--- src/rtl/game_round_sequencer_pkg.sv ---
// Shared state encodings and switch patterns for the DIP-switch binary game round controller.
package game_round_sequencer_pkg;

    typedef enum logic [2:0] {
        st_idle = 3'd0,
        st_req  = 3'd1,
        st_wait = 3'd2,
        st_load = 3'd3,
        st_play = 3'd4,
        st_over = 3'd5
    } state_t;

    localparam int unsigned data_w      = 8;
    localparam int unsigned lives_w     = 3;
    localparam int unsigned retry_w     = 2;
    localparam int unsigned timer_w     = 16;

    localparam logic [data_w-1:0]  start_pattern = 8'h01;
    localparam logic [data_w-1:0]  clear_pattern = 8'h00;
    localparam logic [retry_w-1:0] max_retries   = 2'd3;

endpackage

--- src/rtl/game_round_sequencer_if.sv ---
// Player/RNG/display signal bundle of the round sequencer; master = sequencer side.
interface game_round_sequencer_if;
    import game_round_sequencer_pkg::*;

    logic [data_w-1:0]  user_input;
    logic [data_w-1:0]  rng_value;
    logic               rng_trigger;
    logic               disp_load;
    logic [data_w-1:0]  target;
    logic [data_w-1:0]  score;
    logic [lives_w-1:0] lives;
    logic               game_active;
    logic               game_over;
    logic               round_hit;

    modport master (
        input  user_input, rng_value,
        output rng_trigger, disp_load, target, score, lives,
               game_active, game_over, round_hit
    );

    modport slave (
        output user_input, rng_value,
        input  rng_trigger, disp_load, target, score, lives,
               game_active, game_over, round_hit
    );
endinterface

--- src/rtl/game_round_sequencer_input_stabilizer.sv ---
// input_stabilizer: flags when din has been unchanged for STABLE_CYCLES consecutive samples.
module input_stabilizer #(
    parameter int unsigned STABLE_CYCLES = 4
) (
    input  logic       clk,
    input  logic       rst,
    input  logic [7:0] din,
    output logic       stable,
    output logic [7:0] dout
);
    localparam int unsigned cnt_w = (STABLE_CYCLES > 1) ? $clog2(STABLE_CYCLES) : 1;
    localparam logic [cnt_w-1:0] cnt_max = cnt_w'(STABLE_CYCLES - 1);

    logic [cnt_w-1:0] cnt;
    logic [7:0]       prev;

    always_ff @(posedge clk) begin
        if (rst) begin
            cnt  <= '0;
            prev <= '0;
        end else begin
            prev <= din;
            if (din != prev) begin
                cnt <= '0;
            end else if (cnt != cnt_max) begin
                cnt <= cnt + cnt_w'(1);
            end
        end
    end

    assign stable = (cnt == cnt_max);
    assign dout   = prev;
endmodule

--- src/rtl/game_round_sequencer.sv ---
// Round controller for the DIP-switch binary game: start, RNG target fetch, match scoring, end.
// Optional round timeout with lives is enabled by defining GAME_TIMEOUT_EN.
module game_round_sequencer
    import game_round_sequencer_pkg::*;
#(
    parameter int unsigned STABLE_CYCLES = 4,
    parameter int unsigned MAX_ROUNDS    = 16,
    parameter int unsigned ROUND_TIMEOUT = 50000,
    parameter int unsigned START_LIVES   = 3
) (
    input  logic                   clk,
    input  logic                   rst,
    game_round_sequencer_if.master bus
);
    localparam logic [data_w-1:0]  rounds_to_win = data_w'(MAX_ROUNDS);
    localparam logic [lives_w-1:0] lives_init    = lives_w'(START_LIVES);

    if (STABLE_CYCLES == 0 || MAX_ROUNDS == 0 || MAX_ROUNDS > 255 ||
        START_LIVES == 0 || START_LIVES > 7 ||
        ROUND_TIMEOUT == 0 || ROUND_TIMEOUT > 65536) begin : g_param_check
        $error("game_round_sequencer: parameter out of range");
    end

    state_t             state;
    logic [data_w-1:0]  target;
    logic [data_w-1:0]  score;
    logic [lives_w-1:0] lives;
    logic [retry_w-1:0] retry;
    logic               rng_trigger;
    logic               disp_load;
    logic               round_hit;
    logic               game_active;
    logic               game_over;

    logic               stable;
    logic [data_w-1:0]  held;
    logic               hit_c;
    logic               reject_c;

`ifdef GAME_TIMEOUT_EN
    localparam logic [timer_w-1:0] timer_last = timer_w'(ROUND_TIMEOUT - 1);
    logic [timer_w-1:0] timer;
`endif

    input_stabilizer #(.STABLE_CYCLES(STABLE_CYCLES)) u_stab (
        .clk    (clk),
        .rst    (rst),
        .din    (bus.user_input),
        .stable (stable),
        .dout   (held)
    );

    assign hit_c    = stable && (held == target);
    // A target equal to the current switches or zero would be free; re-roll while retries remain.
    assign reject_c = ((bus.rng_value == bus.user_input) || (bus.rng_value == '0)) &&
                      (retry < max_retries);

    always_ff @(posedge clk) begin
        if (rst) begin
            state       <= st_idle;
            target      <= '0;
            score       <= '0;
            lives       <= lives_init;
            retry       <= '0;
            rng_trigger <= 1'b0;
            disp_load   <= 1'b0;
            round_hit   <= 1'b0;
            game_active <= 1'b0;
            game_over   <= 1'b0;
`ifdef GAME_TIMEOUT_EN
            timer       <= '0;
`endif
        end else begin
            rng_trigger <= 1'b0;
            disp_load   <= 1'b0;
            round_hit   <= 1'b0;
            case (state)
                st_idle: begin
                    if (stable && (held == start_pattern)) begin
                        state       <= st_req;
                        rng_trigger <= 1'b1;
                        score       <= '0;
                        lives       <= lives_init;
                        retry       <= '0;
                        game_active <= 1'b1;
                    end
                end
                st_req:  state <= st_wait;
                st_wait: state <= st_load;
                st_load: begin
                    if (reject_c) begin
                        retry       <= retry + retry_w'(1);
                        state       <= st_req;
                        rng_trigger <= 1'b1;
                    end else begin
                        target    <= bus.rng_value;
                        disp_load <= 1'b1;
                        retry     <= '0;
                        state     <= st_play;
`ifdef GAME_TIMEOUT_EN
                        timer     <= '0;
`endif
                    end
                end
                st_play: begin
                    if (hit_c) begin
                        round_hit <= 1'b1;
                        score     <= score + data_w'(1);
                        if ((score + data_w'(1)) == rounds_to_win) begin
                            state       <= st_over;
                            game_active <= 1'b0;
                            game_over   <= 1'b1;
                        end else begin
                            state       <= st_req;
                            rng_trigger <= 1'b1;
                        end
                    end
`ifdef GAME_TIMEOUT_EN
                    else if (timer == timer_last) begin
                        timer <= '0;
                        if (lives <= lives_w'(1)) begin
                            lives       <= '0;
                            state       <= st_over;
                            game_active <= 1'b0;
                            game_over   <= 1'b1;
                        end else begin
                            lives       <= lives - lives_w'(1);
                            state       <= st_req;
                            rng_trigger <= 1'b1;
                        end
                    end else begin
                        timer <= timer + timer_w'(1);
                    end
`endif
                end
                st_over: begin
                    if (stable && (held == clear_pattern)) begin
                        state     <= st_idle;
                        game_over <= 1'b0;
                    end
                end
                default: begin
                    state       <= st_idle;
                    game_active <= 1'b0;
                    game_over   <= 1'b0;
                end
            endcase
        end
    end

    assign bus.rng_trigger = rng_trigger;
    assign bus.disp_load   = disp_load;
    assign bus.target      = target;
    assign bus.score       = score;
    assign bus.lives       = lives;
    assign bus.game_active = game_active;
    assign bus.game_over   = game_over;
    assign bus.round_hit   = round_hit;
endmodule

--- src/flat_wrapper.sv ---
// flat-port wrapper written by rule: the top's interface ports become plain ports
module game_round_sequencer_flat import game_round_sequencer_pkg::*;
#(
    parameter int unsigned STABLE_CYCLES = 4,
    parameter int unsigned MAX_ROUNDS    = 16,
    parameter int unsigned ROUND_TIMEOUT = 50000,
    parameter int unsigned START_LIVES   = 3
)
  (clk, rst, bus_user_input, bus_rng_value, bus_rng_trigger, bus_disp_load, bus_target, bus_score, bus_lives, bus_game_active, bus_game_over, bus_round_hit);
  game_round_sequencer_if bus_i ();
  input  logic clk;
  input  logic rst;
  input wire logic [$bits(bus_i.user_input)-1:0] bus_user_input;
  input wire logic [$bits(bus_i.rng_value)-1:0] bus_rng_value;
  output wire logic [$bits(bus_i.rng_trigger)-1:0] bus_rng_trigger;
  output wire logic [$bits(bus_i.disp_load)-1:0] bus_disp_load;
  output wire logic [$bits(bus_i.target)-1:0] bus_target;
  output wire logic [$bits(bus_i.score)-1:0] bus_score;
  output wire logic [$bits(bus_i.lives)-1:0] bus_lives;
  output wire logic [$bits(bus_i.game_active)-1:0] bus_game_active;
  output wire logic [$bits(bus_i.game_over)-1:0] bus_game_over;
  output wire logic [$bits(bus_i.round_hit)-1:0] bus_round_hit;
  assign bus_i.user_input = bus_user_input;
  assign bus_i.rng_value = bus_rng_value;
  assign bus_rng_trigger = bus_i.rng_trigger;
  assign bus_disp_load = bus_i.disp_load;
  assign bus_target = bus_i.target;
  assign bus_score = bus_i.score;
  assign bus_lives = bus_i.lives;
  assign bus_game_active = bus_i.game_active;
  assign bus_game_over = bus_i.game_over;
  assign bus_round_hit = bus_i.round_hit;
  game_round_sequencer #(.STABLE_CYCLES(STABLE_CYCLES), .MAX_ROUNDS(MAX_ROUNDS), .ROUND_TIMEOUT(ROUND_TIMEOUT), .START_LIVES(START_LIVES)) u_core (.clk(clk), .rst(rst), .bus(bus_i));
endmodule
--- config.mk ---
export PLATFORM = ihp-sg13g2
export DESIGN_NAME = game_round_sequencer_flat
export DESIGN_NICKNAME = d
export VERILOG_FILES = /design/src/rtl/game_round_sequencer_pkg.sv /design/src/rtl/game_round_sequencer_if.sv /design/src/rtl/game_round_sequencer_input_stabilizer.sv /design/src/rtl/game_round_sequencer.sv /design/src/flat_wrapper.sv
export SDC_FILE = /design/constraint.sdc
export NUM_CORES = 1
export LEC_CHECK = 0
export BUFFER_PORTS_ARGS = -buffer_cell sg13g2_buf_2
export CAP_MARGIN = 0
export CORE_MARGIN = 22
export CORE_UTILIZATION = 45
export DETAILED_ROUTE_END_ITERATION = 7
export HOLD_SLACK_MARGIN = 0.05
export PLACE_DENSITY_LB_ADDON = 0.05
export SETUP_SLACK_MARGIN = 0.4
export SLEW_MARGIN = 20
export SYNTH_ARGS = -nofsm -noshare
export SYNTH_HDL_FRONTEND = slang
export SYNTH_HIERARCHICAL = 1
export SYNTH_SLANG_ARGS = --single-unit
export TNS_END_PERCENT = 30
--- constraint.sdc ---
create_clock -name clk -period 1.6 [get_ports clk]
set_input_delay 0.32 -clock clk [delete_from_list [all_inputs] [get_ports clk]]
set_output_delay 0.32 -clock clk [all_outputs]
set_load 0.05 [all_outputs]
==> results.md, run 1 <==
- Synth Flop Type: dfrbpq_1
- Share of cells above drive strength 1: roughly 23%
- Power density cells: 385 nW/um2
- Final Cell Area: about 5000 um2
- Overflow after GRT: 0
- Minimum clock period: ~1200 ps
- Syn Area/Cell: roughly 16 um2
- Die height: 137 um
- Initial core utilization: a little under half
- Slew at the pin closest to its max-slew limit: approximately 220 ps
- Netlist cell types: 32
- Hold Crit Class: primary input to flip-flop
- CTS root buf: buf_4
- Num ports: 42
- Seq cells post-synth: 36
- Routed WL per cell: about 22 um
- Hold EP: u_core/u_stab/dout[3]
- CP Capture Type: flip-flop
- CTS tree: built
- Clock share of power: 24.0%
- Pin count of the biggest net entering global routing: 9
- RSZ-0062 raised after global routing: true
- Metal3 wire len: approximately 3.7 mm
- Sequential power share: 66.2%
- Final Skew: around 6.3 ps
- Worst Path Arrival: 1330 ps
- Core area: around 8400 um2
- Max-fanout violation count: 0
- Die ar.: approximately 19000 um2
- RR Endpoint: u_core/bus.score[3]
- Reg2reg setup slack: between 300 and 400 ps
- Leading area contributor after synthesis: dfrbpq_1
- Crit Path Class: flip-flop to flip-flop
- Crit Path Max Fanout: 5
- TritonCTS Buffers: 9
- Max-slew violation count: 0
- Maximum vdd drop: ~3.1 mV
- Min-delay src: rst
- YS warnings: 5
- Switching part of the total: ~18%
- CP startpoint: u_core/u_stab/dout[4]
- CP required: ~1700 ps
- Cell Int Power: between 1.5 and 2 mW
- Tap cell count: 0
- Leak Pwr: 237 nW
- Share of the synthesized area in the top cell type: ~45%
- Routability cong.: 0.542
- Nets: 369
- H-tree Lvls: 3
- Metal4 routed WL: between 100 and 150 um
- Wire length on Metal2: around 4.1 mm
- Post-Syn Area: 3920 um2
- Status: completed
- Slew HR: between 90 and 100%
- Top post-synthesis cells by area: dfrbpq_1 45%, xnor2_1 8.9%, nor2b_1 6.3%
- Switching pwr: between 300 and 400 uW
- Num rows: 24
- First drt pass iteration count: 4
- Final setup viols: 0
- First-pass GRT wire length: 12.1 mm
- Chip Width: between 100 and 150 um
- Number of global-route vias before repair: 2008
- DRC Markers: 0
- Routed wire length: just under 8 mm
- Fmax: around 800 MHz
- TNS Setup: 0 ps
- Hold Fails Final Rpt: 0
- Initial DRC count: between 60 and 70
- CTS Buffer Depth: 2
- CTS clock-pin slew for the worst setup and hold paths: ~40 ps
- R2R Path Start: u_core/u_stab/dout[4]
- Antenna Cells: 0
- Count leader, synth: dfrbpq_1
- Initial antenna violation count: 0
- DP Area: 4570 um2
- Total GRT Usage: 5.82%
- Synthesis-to-finish area growth: 26.5%
- Comb pwr share: under 10%
- Via density: around 5.4
- Most frequent cells after synthesis: 36 x dfrbpq_1, 27 x nor2b_1, 24 x xnor2_1
- Sequential-to-total area share from yosys stat: 45.0%
- Via count: between 1.5k and 2k
- Filler cell count: 480
- # Max-Cap Violations: 0
- Hold Buf Count CTS: 0
- Hold path depth: 2
- Post-DRT Antenna Nets: 0
- Gate Count Post-Synth: approximately 240
- Clock latency at the later pin of the worst-skew pair: ~230 ps
- Min Hold Slack: around 260 ps
- IO Port Bufs: 38
- Final worst-path cycle share: between 70% and 80%
- Startpoint Class: flip-flop
- Clk sink count: 36
- Dpl hpwl: just over 6 mm
- Reg2reg path depth: 6
[what timing repair did]
action	CTS	global route
pin swaps	7	6
resized for setup	13	2
cloned	0	0
setup endpoints to repair	17	23
setup buffers	11	8
[metrics by stage]
stage / utilization (%) / setup WS (ps) / power [mW] / instances
final: 58.6 / 371 / 1.91 / 356
after global routing: 58.6 / 291 / 1.98 / 356
after CTS: 57.6 / 386 / 1.92 / 348
after detailed placement: 54.0 / 162 / 1.45 / 321
after global placement: 54.0 / 218 / 1.45 / 321
after floorplan: - / 312 / 1.39 / 277
[power by group through the flow]
stage / Clock, mW / Combinational, mW / Sequential (mW)
after floorplan: 0 / 0.127 / 1.27
after global placement: 0 / 0.175 / 1.27
after detailed placement: 0 / 0.174 / 1.27
after CTS: 0.474 / 0.183 / 1.26
after global routing: 0.516 / 0.206 / 1.26
final: 0.457 / 0.186 / 1.26
[state kept, by name, indices dropped and copies added (netlist names)]
register                cells
u_core/bus.disp_load        1
u_core/bus.game_active      1
u_core/bus.game_over        1
u_core/bus.rng_trigger      1
u_core/bus.round_hit        1
u_core/bus.score            8
u_core/bus.target           8
u_core/retry                2
u_core/state                3
u_core/u_stab/cnt           2
u_core/u_stab/dout          8
[per-layer routing]
layer	vias up	track usage, %	part of all wire [%]
Metal1	1058	-	-
Metal2	851	14.5	52
Metal3	28	9.38	46
Metal4	0	0	1.3
Metal5	-	0	0
[worst max-delay path: stages, from the launching register on]
cell      delay, ps
dfrbpq_2        200
xnor2_1         110
nand4_1         150
or4_1           260
buf_4           100
or3_1           150
a221oi_1        120
[area by class of cell]
| cell class | instances | area (um2) | share of cell area [%] |
|---|---|---|---|
| tie cells | 39 | 283 | 5.72 |
| clock inverters | 4 | 21.8 | 0.440 |
| flip-flops and latches | 36 | 1790 | 36.1 |
| clock buffers | 12 | 152 | 3.08 |
| inverters | 10 | 54.4 | 1.10 |
| multi-input cells | 179 | 2000 | 40.3 |
| repair buffers | 76 | 655 | 13.2 |
[cells in the final DEF (no fill, tap or decap), types with 3 or more instances in the layout]
master and count:
buf_2 45, o21ai_1 9, mux2_1 9, xnor2_1 24, nand2_2 3, buf_4 12, nand2b_1 5, or3_1 3
nand3b_1 3, nor4_2 4, or4_1 3, nor2b_1 27, a221oi_1 7, or2_1 3, dfrbpq_1 22, inv_1 14
buf_1 31, nand3_1 12, nor2_1 8, nor4_1 6, nand4_1 10, and2_1 5, a21oi_1 12, dfrbpq_2 14
tiehi 38, nand2_1 11, nor3_1 6
[cells by family after synthesis]
group	count (synthesis)	share of synthesized area [%]
AOI/OAI and AO/OA	32	8.66
xor gates and xnor gates	24	8.90
buffers and inverters	23	4.22
DFF	36	45.0
muxes	9	4.17
other	3	0.556
and+or+nand+nor	114	28.5
[worst max-delay path by stage]
stage,end,cells after the start
floorplan,u_core/bus.score[3],6
global placement,u_core/bus.target[1],6
detailed placement,u_core/bus.target[4],6
CTS,u_core/bus.target[4],5
global route,u_core/bus.score[2],6
finish,u_core/bus.score[3],6
(Power assumes the default switching activity.)
==> run 2, diff against run 1 <==
Clock period 1.6 ns to 1.1 ns, I/O delays scaled along.
==> results.md, run 2 (synthesis gave the netlist of run 1 again) <==
- Initial core utilization: around 46%
- Slew HR: between 80% and 90%
- Clock latency at the later pin of the worst-skew pair: around 220 ps
- Maximum vdd drop: between 4 and 5 mV
- DP Area: about 5100 um2
- Clock share of power: between 20% and 30%
- Via density: 5.14
- Via count: ~2.2k
- Max-fanout violation count: 0
- Crit Path Class: flip-flop to flip-flop
- Routed WL per cell: roughly 20 um
- Cells along the critical path: xnor2_1, nand3_1, or4_1, buf_8, buf_4, nor3_2, mux2_1
- Most frequent cells in the layout: 74 x buf_1, 39 x buf_2, 38 x tiehi
- Slowest CP cell: or4_1
- CTS tree: built
- Final worst-path cycle share: 112%
- Final setup margin: -130 ps
- Most common cell after layout, fill and taps aside: buf_1
- Final Skew: ~7.9 ps
- Final Cell Area: ~6100 um2
- Die ar.: about 19000 um2
- Nets: 436
- CTS clock-pin slew for the worst setup and hold paths: 40 ps
- Violated checks: negative setup slack
- CP Capture Type: flip-flop
- H-tree Lvls: 3
- Hold Fails Final Rpt: 0
- Status: finished with violations
- Slew at the pin closest to its max-slew limit: 281 ps
- Total GRT Usage: under 10%
- Number of global-route vias before repair: 2207
- Overflow after GRT: 0
- Min Hold Slack: around 250 ps
- Sequential power share: between 60% and 70%
- Post-DRT Antenna Nets: 0
- Switching pwr: approximately 520 uW
- Routability cong.: ~0.54
- RSZ-0062 raised after global routing: true
- Filler cell count: between 300 and 400
- Core area: about 8400 um2
- Final setup viols: 12
- Max-slew violation count: 0
- Hold Crit Class: primary input to flip-flop
- First drt pass iteration count: 4
- DRC Markers: 0
- Initial antenna violation count: 0
- Die height: approximately 140 um
- Share of cells above drive strength 1: between 20% and 30%
- Routed wire length: 8.47 mm
- Num ports: 42
- Num rows: 24
- # Max-Cap Violations: 0
- Top delay family on crit path: simple AND/OR/NAND/NOR gates
- Pre-CTS WS: -145 ps
- IO Port Bufs: 38
- TritonCTS Buffers: 9
- Pin count of the biggest net entering global routing: 9
- Cell Int Power: 2.31 mW
- Tap cell count: 0
- Buf+Inv Stages, Crit Path: 2
- First-pass GRT wire length: about 13 mm
- Dpl hpwl: between 6 and 7 mm
- TNS Setup: -843 ps
- Minimum clock period: 1230 ps
- Initial DRC count: roughly 110
- Worst Path Arrival: 1340 ps
- Comb pwr share: about an eighth
- CTS Buffer Depth: 2
- CTS root buf: buf_4
- CP required: between 1000 and 1500 ps
- Crit Path Max Fanout: 5
- Synthesis-to-finish area growth: 55.4%
- Startpoint Class: flip-flop
- Leak Pwr: 203 nW
- Chip Width: between 100 and 150 um
- Clk sink count: 36
- Fmax: a little over 800 MHz
- Antenna Cells: 0
- Hold Buf Count CTS: 0
- Switching part of the total: about 19%
- Layout Utilization: between 70 and 80%
- Power density cells: 465 nW/um2
- Highest cell delay on the worst timing path: between 200 and 250 ps
-- run 2: cell type report --
class	instances	area (um2)	share of cell area [%]
clock buffers	12	152	2.50
clock inverters	4	21.8	0.358
inverters	10	54.4	0.894
multi-input cells	179	2010	33.0
flip-flops and latches	36	1790	29.5
tie cells	39	283	4.65
repair buffers	143	1770	29.1
-- run 2: worst register-to-register path: cells and delay by family (launching register included) --
family / cells / stage delay (ps)
XOR/XNOR: 1 / 100
buffers and inverters: 2 / 160
flip-flops: 1 / 210
multiplexers: 1 / 180
AND/OR/NAND/NOR: 3 / 460
-- run 2: routing by layer --
| metal | global-route usage, % | wire [um] |
|---|---|---|
| Metal2 | 16.2 | 4440 |
| Metal3 | 9.80 | 3630 |
| Metal4 | 0.147 | 376 |
| Metal5 | 0 | 24 |
-- run 2: what timing repair did --
action / in CTS / in global routing
setup buffers: 5 / 9
gates cloned: 0 / 0
gates resized for setup: 66 / 25
setup endpoints to repair: 49 / 49
pin swaps: 18 / 12
endpoints found under the hold margin: 0 / 0
-- run 2: per-stage QoR --
| step | total power, mW | std cells |
|---|---|---|
| after floorplan | 2.03 | 277 |
| after global placement | 2.15 | 393 |
| after detailed placement | 2.15 | 393 |
| after CTS | 2.84 | 414 |
| after global routing | 2.94 | 423 |
| final | 2.83 | 423 |
-- run 2: worst paths after layout --
path | from | to | slack [ps] | cells after the start
worst min register to register | u_core/bus.game_over | u_core/bus.game_over | 320 | 2
worst max-delay path | u_core/bus.target[2] | u_core/bus.score[7] | -130 | 7
worst max register to register | u_core/bus.target[2] | u_core/bus.score[7] | -130 | 7
worst min-delay path | bus_user_input[0] | u_core/u_stab/dout[0] | 250 | 3
-- run 2: power by group through the flow --
| stage | Clock [mW] | Sequential, mW | Combinational, mW |
|---|---|---|---|
| floorplan | 0 | 1.84 | 0.185 |
| global placement | 0 | 1.84 | 0.304 |
| detailed placement | 0 | 1.84 | 0.306 |
| CTS | 0.690 | 1.83 | 0.320 |
| global route | 0.745 | 1.83 | 0.371 |
| finish | 0.666 | 1.83 | 0.338 |
==> run 3, diff against run 2 <==
Settings changed: SYNTH_HIERARCHICAL 1 to unset.
==> results.md, run 3 <==
- DRC Markers: 0
- Sequential-to-total area share from yosys stat: a little under half
- H-tree Lvls: 3
- Sequential power share: about three fifths
- Cell Int Power: roughly 2.5 mW
- First drt pass iteration count: 5
- Minimum clock period: roughly 1100 ps
- Final Non-Filler Cells: 398
- Share of cells above drive strength 1: roughly 28%
- Final setup margin: -43.5 ps
- Slew at the pin closest to its max-slew limit: roughly 230 ps
- Synthesis-to-finish area growth: 56.1%
- Initial core utilization: between 40% and 50%
- Crit Path Max Fanout: 4
- Power density cells: approximately 550 nW/um2
- Most frequent cells after synthesis: 36 x dfrbpq_1, 24 x a21oi_1, 19 x o21ai_1
- Pre-CTS WS: -155 ps
- Pin count of the biggest net entering global routing: 9
- DP Cell Count: between 300 and 400
- CTS clock-pin slew for the worst setup and hold paths: 40 ps
- Syn Area/Cell: between 15 and 20 um2
- Netlist cell types: 29
- Dpl hpwl: ~6.6 mm
- Die ar.: 18300 um2
- Highest routed layer: Metal4
- Core area: slightly below 8000 um2
- Worst Path Arrival: approximately 1200 ps
- CTS tree: built
- TritonCTS Buffers: 9
- Number of global-route vias before repair: ~2.2k
- YS warnings: 1
- Num rows: 23
- Hold Crit Class: primary input to flip-flop
- RR Endpoint: u_core.state[2]
- Max-fanout violation count: 0
- Status: finished with violations
- Total GRT Usage: approximately 6.7%
- Via density: about 5.4
- CTS root buf: buf_4
- Antenna Cells: 0
- Switching part of the total: between 20% and 30%
- First-pass GRT wire length: roughly 13 mm
- Final Skew: approximately 6.2 ps
- Tap cell count: 0
- Startpoint Class: flip-flop
- IO Port Bufs: 38
- CP startpoint: u_core.u_stab.dout[7]
- CP required: between 1000 and 1500 ps
- Via count: approximately 2.1k
- Reg2reg path depth: 5
- Share of the synthesized area in the top cell type: a little under half
- Hold Buf Count CTS: 0
- Most frequent cells in the layout: 62 x buf_1, 38 x tiehi, 33 x buf_2
- Seq cells post-synth: 36
- Post-Syn Area: approximately 3800 um2
- Final worst-path cycle share: 104%
- Leak Pwr: about 180 nW
- Initial antenna violation count: 0
- DP Area: 4930 um2
- # Max-Cap Violations: 0
- Initial DRC count: about 140
- Violated checks: negative setup slack
- Cells along the critical path: buf_1, nor4_2, nand4_1, a221oi_1, a221oi_1
- Num ports: 42
- Metal4 routed WL: 344 um
- RSZ-0062 raised after global routing: true
- Routed WL per cell: 21.0 um
- Clock latency at the later pin of the worst-skew pair: about 230 ps
- Leading area contributor after synthesis: dfrbpq_1
- Fmax: ~870 MHz
- Slowest CP cell: a221oi_1
- Crit Path Class: flip-flop to flip-flop
- Slew HR: about nine tenths
- Clock share of power: between 20% and 30%
- Reg2reg setup slack: -40 ps
- Max-slew violation count: 0
- CP Capture Type: flip-flop
- Hold Fails Final Rpt: 0
- Metal3 wire len: 3.55 mm
- Die height: between 100 and 150 um
- Comb pwr share: ~20%
- Routability cong.: between 0.5 and 0.6
- Maximum vdd drop: 7.39 mV
- Routed wire length: between 8 and 9 mm
- Overflow after GRT: 0
- Most common cell after layout, fill and taps aside: buf_1
- Top post-synthesis cells by area: dfrbpq_1 47%, xnor2_1 7.0%, a21oi_1 5.8%
- R2R Path Start: u_core.u_stab.dout[7]
- Nets: a little over 400
- Gate Count Post-Synth: 233
- Synth Flop Type: dfrbpq_1
- TNS Setup: -198 ps
- Clk sink count: 36
- Final setup viols: 9
- Wire length on Metal2: about 4.5 mm
- Switching pwr: slightly above 700 uW
- CP most frequent cell: a221oi_1
- Highest cell delay on the worst timing path: ~220 ps
- Count leader, synth: dfrbpq_1
- CP endpoint: u_core.state[2]
- Post-DRT Antenna Nets: 0
- CTS Buffer Depth: 2
- Chip Width: between 100 and 150 um
- Final Cell Area: 5870 um2
-- run 3: changes by cell type in the layout (fill, tap and decap cells not counted), moves of 7 or more --
cell      change
xor2_1        +7
buf_1        -12
dfrbpq_2      +7
nor2b_1      -15
dfrbpq_1      -7
a21oi_1      +10
o21ai_1      +10
mux2_1        -8
-- run 3: worst min path at each step --
stage / slack [ps] / to / depth (start not counted) / start
6_report: 170 / u_core.bus.score[1] / 2 / rst
5_1_grt: 140 / u_core.bus.score[1] / 2 / rst
4_1_cts: 150 / u_core.bus.score[1] / 2 / rst
3_5_place_dp: 280 / u_core.u_stab.cnt[0] / 1 / u_core.u_stab.cnt[0]
3_3_place_gp: 270 / u_core.u_stab.cnt[0] / 1 / u_core.u_stab.cnt[0]
2_1_floorplan: 260 / u_core.u_stab.cnt[0] / 1 / u_core.u_stab.cnt[0]
-- run 3: layout make-up --
| cell class | count | area [um2] |
|---|---|---|
| Inverter | 10 | 54.4 |
| Clock buffer | 12 | 152 |
| Tie cell | 39 | 283 |
| Multi-Input combinational cell | 172 | 1890 |
| Fill cell | 366 | 2060 |
| Timing Repair Buffer | 125 | 1650 |
| Sequential cell | 36 | 1810 |
| Clock inverter | 4 | 21.8 |
-- run 3: cell families (layout without fill, tap and decap cells) --
group           after synthesis  after routing  share of synthesized area (%)
simple gates                 92             92                           24.4
buf+inv                      23            151                           4.06
other cells                   2             39                          0.386
mux                           1              1                          0.483
compound gates               54             54                           14.1
xor+xnor                     25             25                           9.66
flops                        36             36                           46.9
-- run 3: through the flow --
| stage | hold slack, ps | util (%) | power, mW |
|---|---|---|---|
| 2_1_floorplan | 258 | - | 2.27 |
| 3_3_place_gp | 272 | 62.2 | 2.51 |
| 3_5_place_dp | 277 | 62.2 | 2.52 |
| 4_1_cts | 147 | 70.7 | 3.23 |
| 5_1_grt | 145 | 74.0 | 3.38 |
| 6_report | 170 | 74.0 | 3.23 |
-- run 3: per-layer routing --
layer   up-vias  global-route usage (%)
Metal5        -                       0
Metal2      926                    17.8
Metal4        0                   0.105
Metal3       64                    9.94
Metal1     1157                       -
-- run 3: critical path: cells and delay by family, from the launching register on --
kind,cells,cell delay [ps]
DFF,1,200
AOI/OAI and AO/OA,2,340
and+or+nand+nor,2,380
buffers and inverters,1,70
-- run 3: power by group through the flow --
stage          Combinational, mW  Sequential (mW)  Clock (mW)
3_5_place_dp               0.582             1.93           0
2_1_floorplan              0.327             1.94           0
6_report                   0.654             1.92       0.654
5_1_grt                    0.717             1.93       0.735
4_1_cts                    0.630             1.92       0.676
3_3_place_gp               0.578             1.94           0
-- run 3: what timing repair did --
| item | CTS | global route |
|---|---|---|
| hold endpoints to repair | 0 | 0 |
| pin swaps | 15 | 16 |
| resized for setup | 59 | 38 |
| setup buffers | 5 | 2 |
| setup endpoints to repair | 48 | 48 |
